$ cat src/rtl/serial_adder_pkg.sv
// Shared types and helpers for the chunked serial adder.
package serial_adder_pkg;

    typedef enum logic [1:0] {
        StIdle,
        StRun,
        StDone
    } state_e;

    // Beat counter width; never narrower than one bit so CHUNK==WIDTH still has a counter.
    function automatic int unsigned beat_cnt_width(input int unsigned nbeats);
        return (nbeats > 1) ? $clog2(nbeats) : 1;
    endfunction

endpackage

$ cat src/rtl/serial_adder_if.sv
// Operand/result handshake bundle for serial_adder.
// The sub port exists only when SERIAL_ADDER_SUB_EN is defined.
interface serial_adder_if #(
    parameter int unsigned WIDTH = 32
);
    logic             in_valid;
    logic             in_ready;
    logic [WIDTH-1:0] a;
    logic [WIDTH-1:0] b;
    logic             cin;
`ifdef SERIAL_ADDER_SUB_EN
    logic             sub;
`endif
    logic             out_valid;
    logic             out_ready;
    logic [WIDTH-1:0] sum;
    logic             cout;

`ifdef SERIAL_ADDER_SUB_EN
    modport master (
        output in_valid, a, b, cin, sub, out_ready,
        input  in_ready, out_valid, sum, cout
    );
    modport slave (
        input  in_valid, a, b, cin, sub, out_ready,
        output in_ready, out_valid, sum, cout
    );
`else
    modport master (
        output in_valid, a, b, cin, out_ready,
        input  in_ready, out_valid, sum, cout
    );
    modport slave (
        input  in_valid, a, b, cin, out_ready,
        output in_ready, out_valid, sum, cout
    );
`endif

endinterface

$ cat src/rtl/full_adder.sv
// Full adder cell built from two half adders and an OR gate.
module full_adder (
    input  logic a,
    input  logic b,
    input  logic ci,
    output logic s,
    output logic co
);

    logic s0;
    logic c0;
    logic c1;

    half_adder u_ha0 (
        .a (a),
        .b (b),
        .s (s0),
        .c (c0)
    );

    half_adder u_ha1 (
        .a (s0),
        .b (ci),
        .s (s),
        .c (c1)
    );

    assign co = c0 | c1;

endmodule

$ cat src/rtl/half_adder.sv
// Single-bit half adder cell.
module half_adder (
    input  logic a,
    input  logic b,
    output logic s,
    output logic c
);

    assign s = a ^ b;
    assign c = a & b;

endmodule

$ cat src/rtl/serial_adder.sv
// Multi-cycle adder: sums WIDTH-bit operands CHUNK bits per clock through a full-adder ripple.
// Define SERIAL_ADDER_SUB_EN to add a subtract mode (sum = a - b, cout=1 means no borrow).
module serial_adder
    import serial_adder_pkg::*;
#(
    parameter int unsigned WIDTH = 32,
    parameter int unsigned CHUNK = 4
) (
    input  logic           clk,
    input  logic           rst_n,
    serial_adder_if.slave  bus
);

    localparam int unsigned NBEATS = WIDTH / CHUNK;
    localparam int unsigned BW     = beat_cnt_width(NBEATS);
    localparam logic [BW-1:0] LAST_BEAT = BW'(NBEATS - 1);

    state_e           state_q, state_d;
    logic [BW-1:0]    beat_q, beat_d;
    logic [WIDTH-1:0] a_q, a_d;
    logic [WIDTH-1:0] b_q, b_d;
    logic [WIDTH-1:0] sum_q, sum_d;
    logic             carry_q, carry_d;

    logic [CHUNK:0]       chain;
    logic [CHUNK-1:0]     chunk_sum;
    logic [WIDTH+CHUNK-1:0] sum_cat;

    assign chain[0] = carry_q;

    for (genvar i = 0; i < CHUNK; i++) begin : g_ripple
        full_adder u_fa (
            .a  (a_q[i]),
            .b  (b_q[i]),
            .ci (chain[i]),
            .s  (chunk_sum[i]),
            .co (chain[i+1])
        );
    end

    // New chunk enters at the MSB; the concatenation avoids a zero-width slice when CHUNK==WIDTH.
    assign sum_cat = {chunk_sum, sum_q};

    always_comb begin
        state_d = state_q;
        beat_d  = beat_q;
        a_d     = a_q;
        b_d     = b_q;
        sum_d   = sum_q;
        carry_d = carry_q;

        unique case (state_q)
            StIdle: begin
                if (bus.in_valid) begin
                    a_d     = bus.a;
                    b_d     = bus.b;
                    carry_d = bus.cin;
`ifdef SERIAL_ADDER_SUB_EN
                    if (bus.sub) begin
                        b_d     = ~bus.b;
                        carry_d = 1'b1;
                    end
`endif
                    beat_d  = '0;
                    state_d = StRun;
                end
            end
            StRun: begin
                a_d     = a_q >> CHUNK;
                b_d     = b_q >> CHUNK;
                sum_d   = sum_cat[WIDTH+CHUNK-1:CHUNK];
                carry_d = chain[CHUNK];
                beat_d  = beat_q + BW'(1);
                if (beat_q == LAST_BEAT) begin
                    state_d = StDone;
                end
            end
            StDone: begin
                if (bus.out_ready) begin
                    state_d = StIdle;
                end
            end
            default: state_d = StIdle;
        endcase
    end

    always_ff @(posedge clk or negedge rst_n) begin
        if (!rst_n) begin
            state_q <= StIdle;
            beat_q  <= '0;
            a_q     <= '0;
            b_q     <= '0;
            sum_q   <= '0;
            carry_q <= 1'b0;
        end else begin
            state_q <= state_d;
            beat_q  <= beat_d;
            a_q     <= a_d;
            b_q     <= b_d;
            sum_q   <= sum_d;
            carry_q <= carry_d;
        end
    end

    assign bus.in_ready  = (state_q == StIdle);
    assign bus.out_valid = (state_q == StDone);
    assign bus.sum       = sum_q;
    assign bus.cout      = carry_q;

endmodule

$ cat src/flat_wrapper.sv
// flat-port wrapper written by rule: the top's interface ports become plain ports
module serial_adder_flat import serial_adder_pkg::*;
#(
    parameter int unsigned WIDTH = 32,
    parameter int unsigned CHUNK = 4
)
  (clk, rst_n, bus_in_valid, bus_a, bus_b, bus_cin, bus_out_ready, bus_in_ready, bus_out_valid, bus_sum, bus_cout);
  serial_adder_if #(.WIDTH(WIDTH)) bus_i ();
  input  logic clk;
  input  logic rst_n;
  input wire logic [$bits(bus_i.in_valid)-1:0] bus_in_valid;
  input wire logic [$bits(bus_i.a)-1:0] bus_a;
  input wire logic [$bits(bus_i.b)-1:0] bus_b;
  input wire logic [$bits(bus_i.cin)-1:0] bus_cin;
  input wire logic [$bits(bus_i.out_ready)-1:0] bus_out_ready;
  output wire logic [$bits(bus_i.in_ready)-1:0] bus_in_ready;
  output wire logic [$bits(bus_i.out_valid)-1:0] bus_out_valid;
  output wire logic [$bits(bus_i.sum)-1:0] bus_sum;
  output wire logic [$bits(bus_i.cout)-1:0] bus_cout;
  assign bus_i.in_valid = bus_in_valid;
  assign bus_i.a = bus_a;
  assign bus_i.b = bus_b;
  assign bus_i.cin = bus_cin;
  assign bus_i.out_ready = bus_out_ready;
  assign bus_in_ready = bus_i.in_ready;
  assign bus_out_valid = bus_i.out_valid;
  assign bus_sum = bus_i.sum;
  assign bus_cout = bus_i.cout;
  serial_adder #(.WIDTH(WIDTH), .CHUNK(CHUNK)) u_core (.clk(clk), .rst_n(rst_n), .bus(bus_i));
endmodule
$ cat config.mk
export PLATFORM = ihp-sg13g2
export DESIGN_NAME = serial_adder_flat
export DESIGN_NICKNAME = d
export VERILOG_FILES = /design/src/rtl/serial_adder_pkg.sv /design/src/rtl/serial_adder_if.sv /design/src/rtl/full_adder.sv /design/src/rtl/half_adder.sv /design/src/rtl/serial_adder.sv /design/src/flat_wrapper.sv
export SDC_FILE = /design/constraint.sdc
export NUM_CORES = 1
export LEC_CHECK = 0
export BUFFER_PORTS_ARGS = -buffer_cell sg13g2_buf_2
export CORE_ASPECT_RATIO = 1.75
export CORE_UTILIZATION = 30
export CTS_CLUSTER_DIAMETER = 200
export DETAILED_ROUTE_END_ITERATION = 12
export SETUP_SLACK_MARGIN = 0.05
export SLEW_MARGIN = 0
export SYNTH_ARGS = -nofsm -noshare
export SYNTH_HDL_FRONTEND = slang
export SYNTH_HIERARCHICAL = 1
export SYNTH_SLANG_ARGS = --single-unit
$ cat constraint.sdc
create_clock -name clk -period 2.8 [get_ports clk]
set_input_delay 0.28 -clock clk [delete_from_list [all_inputs] [get_ports clk]]
set_output_delay 0.28 -clock clk [all_outputs]
set_load 0.02 [all_outputs]
==> results.yml, run 1 <==
status:
  status: "finished, violations left"
  violations: "max-fanout violations"
timing:
  slew_viol_final: 0
  final.min_clock_period_ns: 1.798
  maxSlewHeadroom_pct: 89.96
  fmax_mhz: 556.2
  rsz0062_at_grt: "false"
  fin_crit_sh_pct: 64.22
  fin_setup_tns_ns: 0
  timing.final.hold_violations: 0
  finalSetupViolations: 0
  finalClockSkew_ns: 0.007992
  setup_ws_ns: 1.002
  worst-slew-pin-transition_ns: 0.2517
  worst_hold_slack_ns: 0.1467
  drv_fanout: 1
synthesis:
  yosys.area.top_type_share_pct: 58.39
  yosys.area.top_type: "dfrbpq_1"
  ys_seq_elements: 102
  synth_comb_area_leader: "compound AO/OA/AOI/OAI gates"
  synth-compound-area-share_pct: 21.13
  ys_top_cells_by_area: "dfrbpq_1, o21ai_1, a22oi_1, mux2_1, buf_8"
  syn_nets: 484
  syn_inst: 415
  synth_cell_type_count: 21
  ys_warn_count: 16
  syn_area_per_cell_um2: 20.63
  yosysSeqAreaShare_pct: 58.39
  synthXorXnorAreaFrac_pct: 1.357
  muxShareOfSynthArea_pct: 7.421
  synth_area_um2: 8560
  yosys.area_share.simple_pct: 4.452
pwr:
  peakVddDrop_v: 0.01403
  power_mw: 5.857
  p_per_area_nw_per_um2: 574.5
  leakage_nw: 1168
critical_path:
  crit_slowest_cell: "dfrbpq_1"
  reg2reg_from: "u_core/state_q[0]$_DFFE_PN0P_"
  cp_common_cell: "buf_1"
  cpPeakStageDelay_ns: 0.25
  startpoint_type: "flop"
  critPathLaunch: "u_core/state_q[0]$_DFFE_PN0P_"
  crit_fanout: 8
  end_kind: "output pin"
  critPathKind: "flop to output pin"
  worstPathArrival_ns: 1.52
  required_ns: 2.52
  worstPathCellList: "buf_1, buf_1, buf_1, buf_1, nor2_1, buf_2"
routing:
  routed_wl_mm: 18.19
  drtIter0Drc: 261
  drc_errors: 0
  num_vias: 3796
  ant_nets: 0
  firstDrtPassIters: 4
  viasPerCell: 6.602
  avgRoutedWirePerCell_um: 31.63
clock_network:
  htreeDepth: 4
  cts_tree: "built"
  cts_sinks: 102
  cts_root_buffer: "buf_8"
  cts_buffers: 17
  clkSlewWorstSetupHoldPaths_ns: 0.03
  clock_path_buffers: 2
  cts_setup_buffers: 0
  cts-resized-gates: 0
  clock_latency_ns: 0.30
  holdBufCountCts: 0
finish:
  final_common_cell: "o21ai_1"
  final_cell_mix: "o21ai_1, buf_2, dfrbpq_1"
  fin_nets: 636
  syn2layout_area_growth_pct: 19.10
  drive_gt1_share_pct: 21.74
  seqCellArea_um2: 4997
  insertedDiodeCount: 0
  fill_cells: 1751
  multiInputGateArea_um2: 2943
  design_area_um2: 10200
floorplan:
  top_level_ports: 104
  core_area_um2: 27890
  fp.dieH_um: 258.5
  die_area_um2: 42050
  initial_utilization_pct: 30.70
  tap_cells: 0
  die_w_um: 162.7
  rows: 58
placed_design:
  port_buffers: 103
  hpwl_mm: 14.36
  place_area_um2: 9391
  gp_congestion: 0.5079
  place_ws_ns: 1.241
flow_run:
  max_cap_violations: 0
min_path:
  hp-class: "input port to flop"
  hp-start: "bus_b[28]"
grt:
  grt_pass1_wl_mm: 27.74
  gr-total-overflow: 0
  first_global_vias: 3950
  antenna_found_initial: 0
  grt_max_degree: 17
  track_usage_pct: 5.940
==> logic make-up after synthesis <==
group / count (synthesis)
buf+inv: 42
xor+xnor: 8
simple gates: 42
compound gates: 186
mux: 35
flops: 102
==> registers in the layout, summed over array words and instances, names as in the netlist <==
name	count
u_core/a_q	32
u_core/b_q	32
u_core/beat_q	3
u_core/bus.cout	1
u_core/bus.sum	32
u_core/state_q	2
==> cell usage after synthesis, drive strengths merged <==
cell    number
o21ai      118
dfrbpq     102
a22oi       68
buf         39
mux2        35
nand2        9
and2         8
xor2         8
nand3        7
or2          7
nor2b        6
inv          3
nand2b       3
nor2         2
==> cell type report <==
| class | instances | share of cell area (%) |
|---|---|---|
| clock buffers | 17 | 7.350 |
| flip-flops and latches | 102 | 49.01 |
| inverters | 3 | 0.1602 |
| repair buffers | 172 | 14.08 |
| clock inverters | 10 | 0.5339 |
| multi-input cells | 271 | 28.87 |
==> through the flow <==
step                instances  utilization, %
finish                    575           36.56
global route              575           36.56
CTS                       575           36.56
detailed placement        548           33.68
global placement          548           33.68
floorplan                 415               -
==> power breakdown <==
group          switching [mW]  internal, mW
Sequential              0.278          2.83
Combinational           0.756         0.684
Clock                   0.443         0.866
==> worst max-delay path: cells and delay by family (launching register included) <==
| kind | cells | cell delay (ns) |
|---|---|---|
| buffers and inverters | 5 | 0.92 |
| AND/OR/NAND/NOR | 1 | 0.07 |
| flip-flops | 1 | 0.25 |
==> worst paths after layout <==
path / slack [ns] / cells after the start / to
setup reg to reg: 1.22 / 7 / u_core/b_q[8]$_DFFE_PN0P_
hold reg to reg: 0.30 / 2 / u_core/a_q[27]$_DFFE_PN0P_
max in group asynchronous: 1.75 / 4 / u_core/b_q[12]$_DFFE_PN0P_
hold / removal: 0.15 / 3 / u_core/b_q[28]$_DFFE_PN0P_
min in group asynchronous: 0.26 / 1 / u_core/bus.sum[28]$_DFFE_PN0P_
setup / recovery: 1.00 / 6 / bus_in_ready
==> metal layers <==
metal   vias up  track usage (%)  wire, um
Metal5        -                0         0
Metal1     1932                -         -
Metal4        0          0.04333       175
Metal3       43            9.624      8582
Metal2     1821            14.60      9430
Power figures use the tool's default switching activity.
==> run 2: changes to the inputs <==
==> constraint.sdc (replaced) <==
create_clock -name clk -period 1.8 [get_ports clk]
set_input_delay 0.18 -clock clk [delete_from_list [all_inputs] [get_ports clk]]
set_output_delay 0.18 -clock clk [all_outputs]
set_load 0.02 [all_outputs]
==> run 2 against run 1 <==
  * The run still ends with max-fanout violations unresolved
  * Global-route usage is 0.052 points higher
  * Final cell count up 1.4%
  * Wire length increased by 0.79%
  * Critical path type unchanged
  * Sequential power increased by 55%
  * Critical endpoint unchanged
  * Die area unchanged
  * Highest routed layer unchanged
==> results.yml, run 2 (synthesized netlist as in run 1, its figures left out) <==
critical_path:
  crit_fanout: 8
  startpoint_type: "flop"
  cp_common_cell: "buf_1"
  crit_buf_inv: 4
  reg2reg_from: "u_core/a_q[0]$_DFFE_PN0P_"
  r2r_slack_ns: 0.46
  required_ns: 1.62
  worstReg2RegEnd: "u_core/bus.cout$_DFFE_PN0P_"
  worstPathCellList: "buf_1, buf_1, buf_1, nor2_1, buf_2"
  worstPathArrival_ns: 1.29
  cpPeakStageDelay_ns: 0.27
  crit_family: "buffers and inverters"
  r2r_cells: 11
  end_kind: "output pin"
  crit_slowest_cell: "dfrbpq_1"
  critPathKind: "flop to output pin"
clock_network:
  holdBufCountCts: 0
  clock_path_buffers: 2
  cts-resized-gates: 0
  clock_latency_ns: 0.30
  cts_root_buffer: "buf_8"
  cts_sinks: 102
  cts_buffers: 17
  clkSlewWorstSetupHoldPaths_ns: 0.03
  cts_tree: "built"
  htreeDepth: 4
  cts_setup_buffers: 0
timing:
  worst-slew-pin-transition_ns: 0.2331
  timing.final.hold_violations: 0
  fin_crit_sh_pct: 81.56
  rsz0062_at_grt: "false"
  slew_viol_final: 0
  worst_hold_slack_ns: 0.04878
  drv_fanout: 1
  finalSetupViolations: 0
  setup_ws_ns: 0.3319
  fmax_mhz: 681.2
  final.min_clock_period_ns: 1.468
  fin_setup_tns_ns: 0
  maxSlewHeadroom_pct: 90.70
  finalClockSkew_ns: 0.005723
finish:
  syn2layout_area_growth_pct: 19.80
  fin_nets: 644
  final_cell_mix: "o21ai_1, buf_2, dfrbpq_1"
  fill_cells: 1754
  final_common_cell: "o21ai_1"
  insertedDiodeCount: 0
  fin_util_pct: 36.77
  drive_gt1_share_pct: 21.61
floorplan:
  fp.dieH_um: 258.5
  die_w_um: 162.7
  tap_cells: 0
  core_area_um2: 27890
  die_area_um2: 42050
  initial_utilization_pct: 30.70
  rows: 58
  top_level_ports: 104
routing:
  ant_nets: 0
  firstDrtPassIters: 4
  drtIter0Drc: 207
  num_vias: 3798
  viasPerCell: 6.515
  avgRoutedWirePerCell_um: 31.45
  routed_wl_mm: 18.33
  drc_errors: 0
min_path:
  hp-start: "bus_b[29]"
  hp-class: "input port to flop"
  holdPathEnd: "u_core/b_q[29]$_DFFE_PN0P_"
  worstHoldPathCells: 3
placed_design:
  place_ws_ns: 0.4733
  gp_congestion: 0.5119
  hpwl_mm: 14.33
  port_buffers: 103
grt:
  grt_max_degree: 17
  gr-total-overflow: 0
  antenna_found_initial: 0
  first_global_vias: 4034
  track_usage_pct: 5.993
  grt_pass1_wl_mm: 27.89
pwr:
  leakage_nw: 1167
  peakVddDrop_v: 0.01397
  p_per_area_nw_per_um2: 889.3
  power_mw: 9.119
status:
  status: "finished, violations left"
  violations: "max-fanout violations"
flow_run:
  max_cap_violations: 0
-- run 2: cell count changes in the layout (fill, tap and decap cells not counted), sizes merged --
cell | previous run | this run
buf | 189 | 197
-- run 2: worst max path at each step --
| stage | from | end | slack (ns) | depth (start not counted) |
|---|---|---|---|---|
| detailed placement | u_core/a_q[0]$_DFFE_PN0P_ | u_core/bus.cout$_DFFE_PN0P_ | 0.47 | 11 |
| floorplan | u_core/a_q[0]$_DFFE_PN0P_ | u_core/bus.cout$_DFFE_PN0P_ | 0.55 | 11 |
| global route | u_core/state_q[0]$_DFFE_PN0P_ | bus_in_ready | 0.22 | 5 |
| finish | u_core/state_q[0]$_DFFE_PN0P_ | bus_in_ready | 0.33 | 5 |
| CTS | u_core/state_q[0]$_DFFE_PN0P_ | bus_in_ready | 0.30 | 5 |
| global placement | u_core/a_q[0]$_DFFE_PN0P_ | u_core/bus.cout$_DFFE_PN0P_ | 0.48 | 11 |
-- run 2: tightest hold or removal path, delay by kind of cell --
kind	cells	cell delay (ns)
simple gates	2	0.08
buf+inv	1	0.06
-- run 2: area by class of cell --
| cell class | count | area [um2] | share of cell area, % |
|---|---|---|---|
| flip-flops and latches | 102 | 4997 | 48.73 |
| multi-input cells | 271 | 2943 | 28.70 |
| repair buffers | 180 | 1495 | 14.58 |
| clock buffers | 17 | 749.3 | 7.307 |
| clock inverters | 10 | 54.43 | 0.5308 |
| inverters | 3 | 16.33 | 0.1592 |
-- run 2: power breakdown --
| part | switching (mW) | internal [mW] |
|---|---|---|
| clock | 0.684 | 1.35 |
| combinational | 1.18 | 1.07 |
| sequential | 0.432 | 4.40 |
| total | 2.30 | 6.82 |
-- run 2: through the flow --
step / instances / area, um2
after floorplan: 415 / 8560
after global placement: 556 / 9451
after detailed placement: 556 / 9451
after CTS: 583 / 10260
after global routing: 583 / 10260
final: 583 / 10260
-- run 2: per-layer routing --
metal | GRT usage [%] | wire length [um] | part of all wire [%]
Metal5 | 0 | 0 | 0
Metal3 | 9.792 | 8502 | 46
Metal2 | 14.67 | 9607 | 52
Metal4 | 0 | 223 | 1.2
==> run 3: changes to the inputs <==
==> constraint.sdc (replaced) <==
create_clock -name clk -period 1.2 [get_ports clk]
set_input_delay 0.12 -clock clk [delete_from_list [all_inputs] [get_ports clk]]
set_output_delay 0.12 -clock clk [all_outputs]
set_load 0.02 [all_outputs]
==> run 3 against run 2 <==
  * The run ends with max-fanout violations, negative setup slack unresolved
  * Critical path depth is 6 higher
  * Worst hold slack worse by 0.0072 ns
  * Global-route usage hardly changed
  * Combinational power up 60%
  * Final area up 4.0%
  * Non-clock buffer count is 31 higher
  * Via count rose by 3.0%
  * Setup slack got worse by 0.38 ns
  * Largest cell class unchanged
  * Highest routed layer unchanged
==> results.yml, run 3 (synthesized netlist as in run 1, its figures left out) <==
routing:
  ant_nets: 0
  wirelength_metal2_mm: 9.381
  dr_wl_metal4_um: 446
  metal3_length_mm: 8.441
  routed_wl_mm: 18.27
  drtIter0Drc: 256
  num_vias: 3911
  firstDrtPassIters: 4
  drc_errors: 0
  avgRoutedWirePerCell_um: 29.75
  viasPerCell: 6.370
timing:
  fmax_mhz: 799.3
  final.min_clock_period_ns: 1.251
  setup_ws_ns: -0.05115
  rsz0062_at_grt: "true"
  drv_fanout: 1
  slew_viol_final: 0
  maxSlewHeadroom_pct: 90.54
  finalClockSkew_ns: 0.007792
  fin_crit_sh_pct: 104.3
  timing.final.hold_violations: 0
  worst-slew-pin-transition_ns: 0.2371
  fin_setup_tns_ns: -0.08278
  finalSetupViolations: 2
placed_design:
  gp_congestion: 0.5078
  place_area_um2: 9669
  dp_cells: 574
  port_buffers: 103
  hpwl_mm: 14.49
critical_path:
  crit_family: "simple AND/OR/NAND/NOR gates"
  cpPeakStageDelay_ns: 0.18
  worstPathCellList: "xor2_1, and2_1, or2_1, and2_1, or2_1, and2_1, or2_1, and2_1, or2_1, a22oi_1, o21ai_1"
  startpoint_type: "flop"
  required_ns: 1.38
  crit_slowest_cell: "dfrbpq_2"
  crit_buf_inv: 0
  crit_fanout: 2
  r2r_slack_ns: -0.05
  end_kind: "flop"
  worstPathArrival_ns: 1.43
  critPathKind: "flop to flop"
finish:
  design_area_um2: 10670
  insertedDiodeCount: 0
  fin_cells: 614
  fin_nets: 675
  seqCellArea_um2: 5004
  fin_util_pct: 38.26
  final_cell_mix: "buf_2, o21ai_1, dfrbpq_1"
  fill_cells: 1748
  drive_gt1_share_pct: 25.08
  multiInputGateArea_um2: 2943
  syn2layout_area_growth_pct: 24.63
  final_common_cell: "buf_2"
pwr:
  peakVddDrop_v: 0.008239
  power_mw: 13.85
  p_per_area_nw_per_um2: 1298
  leakage_nw: 1143
grt:
  first_global_vias: 4102
  gr-total-overflow: 0
  track_usage_pct: 5.976
  use_metal3_pct: 9.641
  antenna_found_initial: 0
  grt_pass1_wl_mm: 27.84
  grt_use_metal2_pct: 14.68
  grt.busiest_layer: "Metal2"
  grt_max_degree: 17
  use_metal4_pct: 0.1083
floorplan:
  core_area_um2: 27890
  initial_utilization_pct: 30.70
  die_w_um: 162.7
  die_area_um2: 42050
  top_level_ports: 104
  fp.dieH_um: 258.5
  rows: 58
  tap_cells: 0
clock_network:
  cts_sinks: 102
  clock_path_buffers: 2
  htreeDepth: 4
  clkSlewWorstSetupHoldPaths_ns: 0.03
  cts_buffers: 17
  cts_root_buffer: "buf_8"
  cts_tree: "built"
  clock_latency_ns: 0.30
status:
  violations: "max-fanout violations, negative setup slack"
  status: "finished, violations left"
min_path:
  hp-class: "input port to flop"
flow_run:
  max_cap_violations: 0
[run 3: cell types whose count changed in the layout (fill, tap and decap cells not counted), sizes merged]
cell / change
buf: +22
dlygate4sd3: +9
[run 3: power breakdown]
part / switching, mW / internal (mW)
Sequential: 0.607 / 6.61
Combinational: 1.85 / 1.77
Clock: 0.992 / 2.02
[run 3: final timing paths]
| path | start | to | cells after the start |
|---|---|---|---|
| worst min register to register | u_core/a_q[5]$_DFFE_PN0P_ | u_core/a_q[5]$_DFFE_PN0P_ | 2 |
| min in group asynchronous | rst_n | u_core/bus.sum[0]$_DFFE_PN0P_ | 2 |
| max in group asynchronous | rst_n | u_core/b_q[12]$_DFFE_PN0P_ | 3 |
| worst min-delay path | bus_a[11] | u_core/a_q[11]$_DFFE_PN0P_ | 3 |
| worst max register to register | u_core/b_q[0]$_DFFE_PN0P_ | u_core/bus.cout$_DFFE_PN0P_ | 11 |
| worst max-delay path | u_core/b_q[0]$_DFFE_PN0P_ | u_core/bus.cout$_DFFE_PN0P_ | 11 |
[run 3: worst reg2reg max path, stage by stage, from the launching register on]
cell	delay [ns]
dfrbpq_2	0.18
xor2_1	0.11
and2_1	0.09
or2_1	0.10
and2_1	0.08
or2_1	0.10
and2_1	0.07
or2_1	0.10
and2_1	0.08
or2_1	0.10
a22oi_1	0.07
o21ai_1	0.06
[run 3: cell type report]
class / instances / area share (%)
inverter: 3 / 0.1531
clock buffer: 17 / 7.024
multi-input combinational: 271 / 27.58
timing repair buffer: 211 / 17.82
clock inverter: 10 / 0.5102
sequential: 102 / 46.90
[run 3: metal layers]
layer   vias up  share of wire, %
Metal2     1823                51
Metal3       85                46
Metal4        0               2.4
Metal5        -                 0
Metal1     2003                 -
[run 3: through the flow]
stage               worst slack (ns)  hold WS, ns
floorplan                   -0.04421       0.2168
global placement            -0.03235       0.2825
detailed placement          -0.07019       0.2873
CTS                         -0.06148     0.002374
global route                 -0.1725     0.007768
finish                      -0.05115      0.04163
[run 3: what timing repair did]
item | in CTS | in global routing
endpoints found under the setup margin | 3 | 15
setup buffers | 3 | 2
resized for setup | 5 | 2
endpoints found under the hold margin | 6 | 3
pin swaps | 1 | 3
hold buffers | 6 | 3
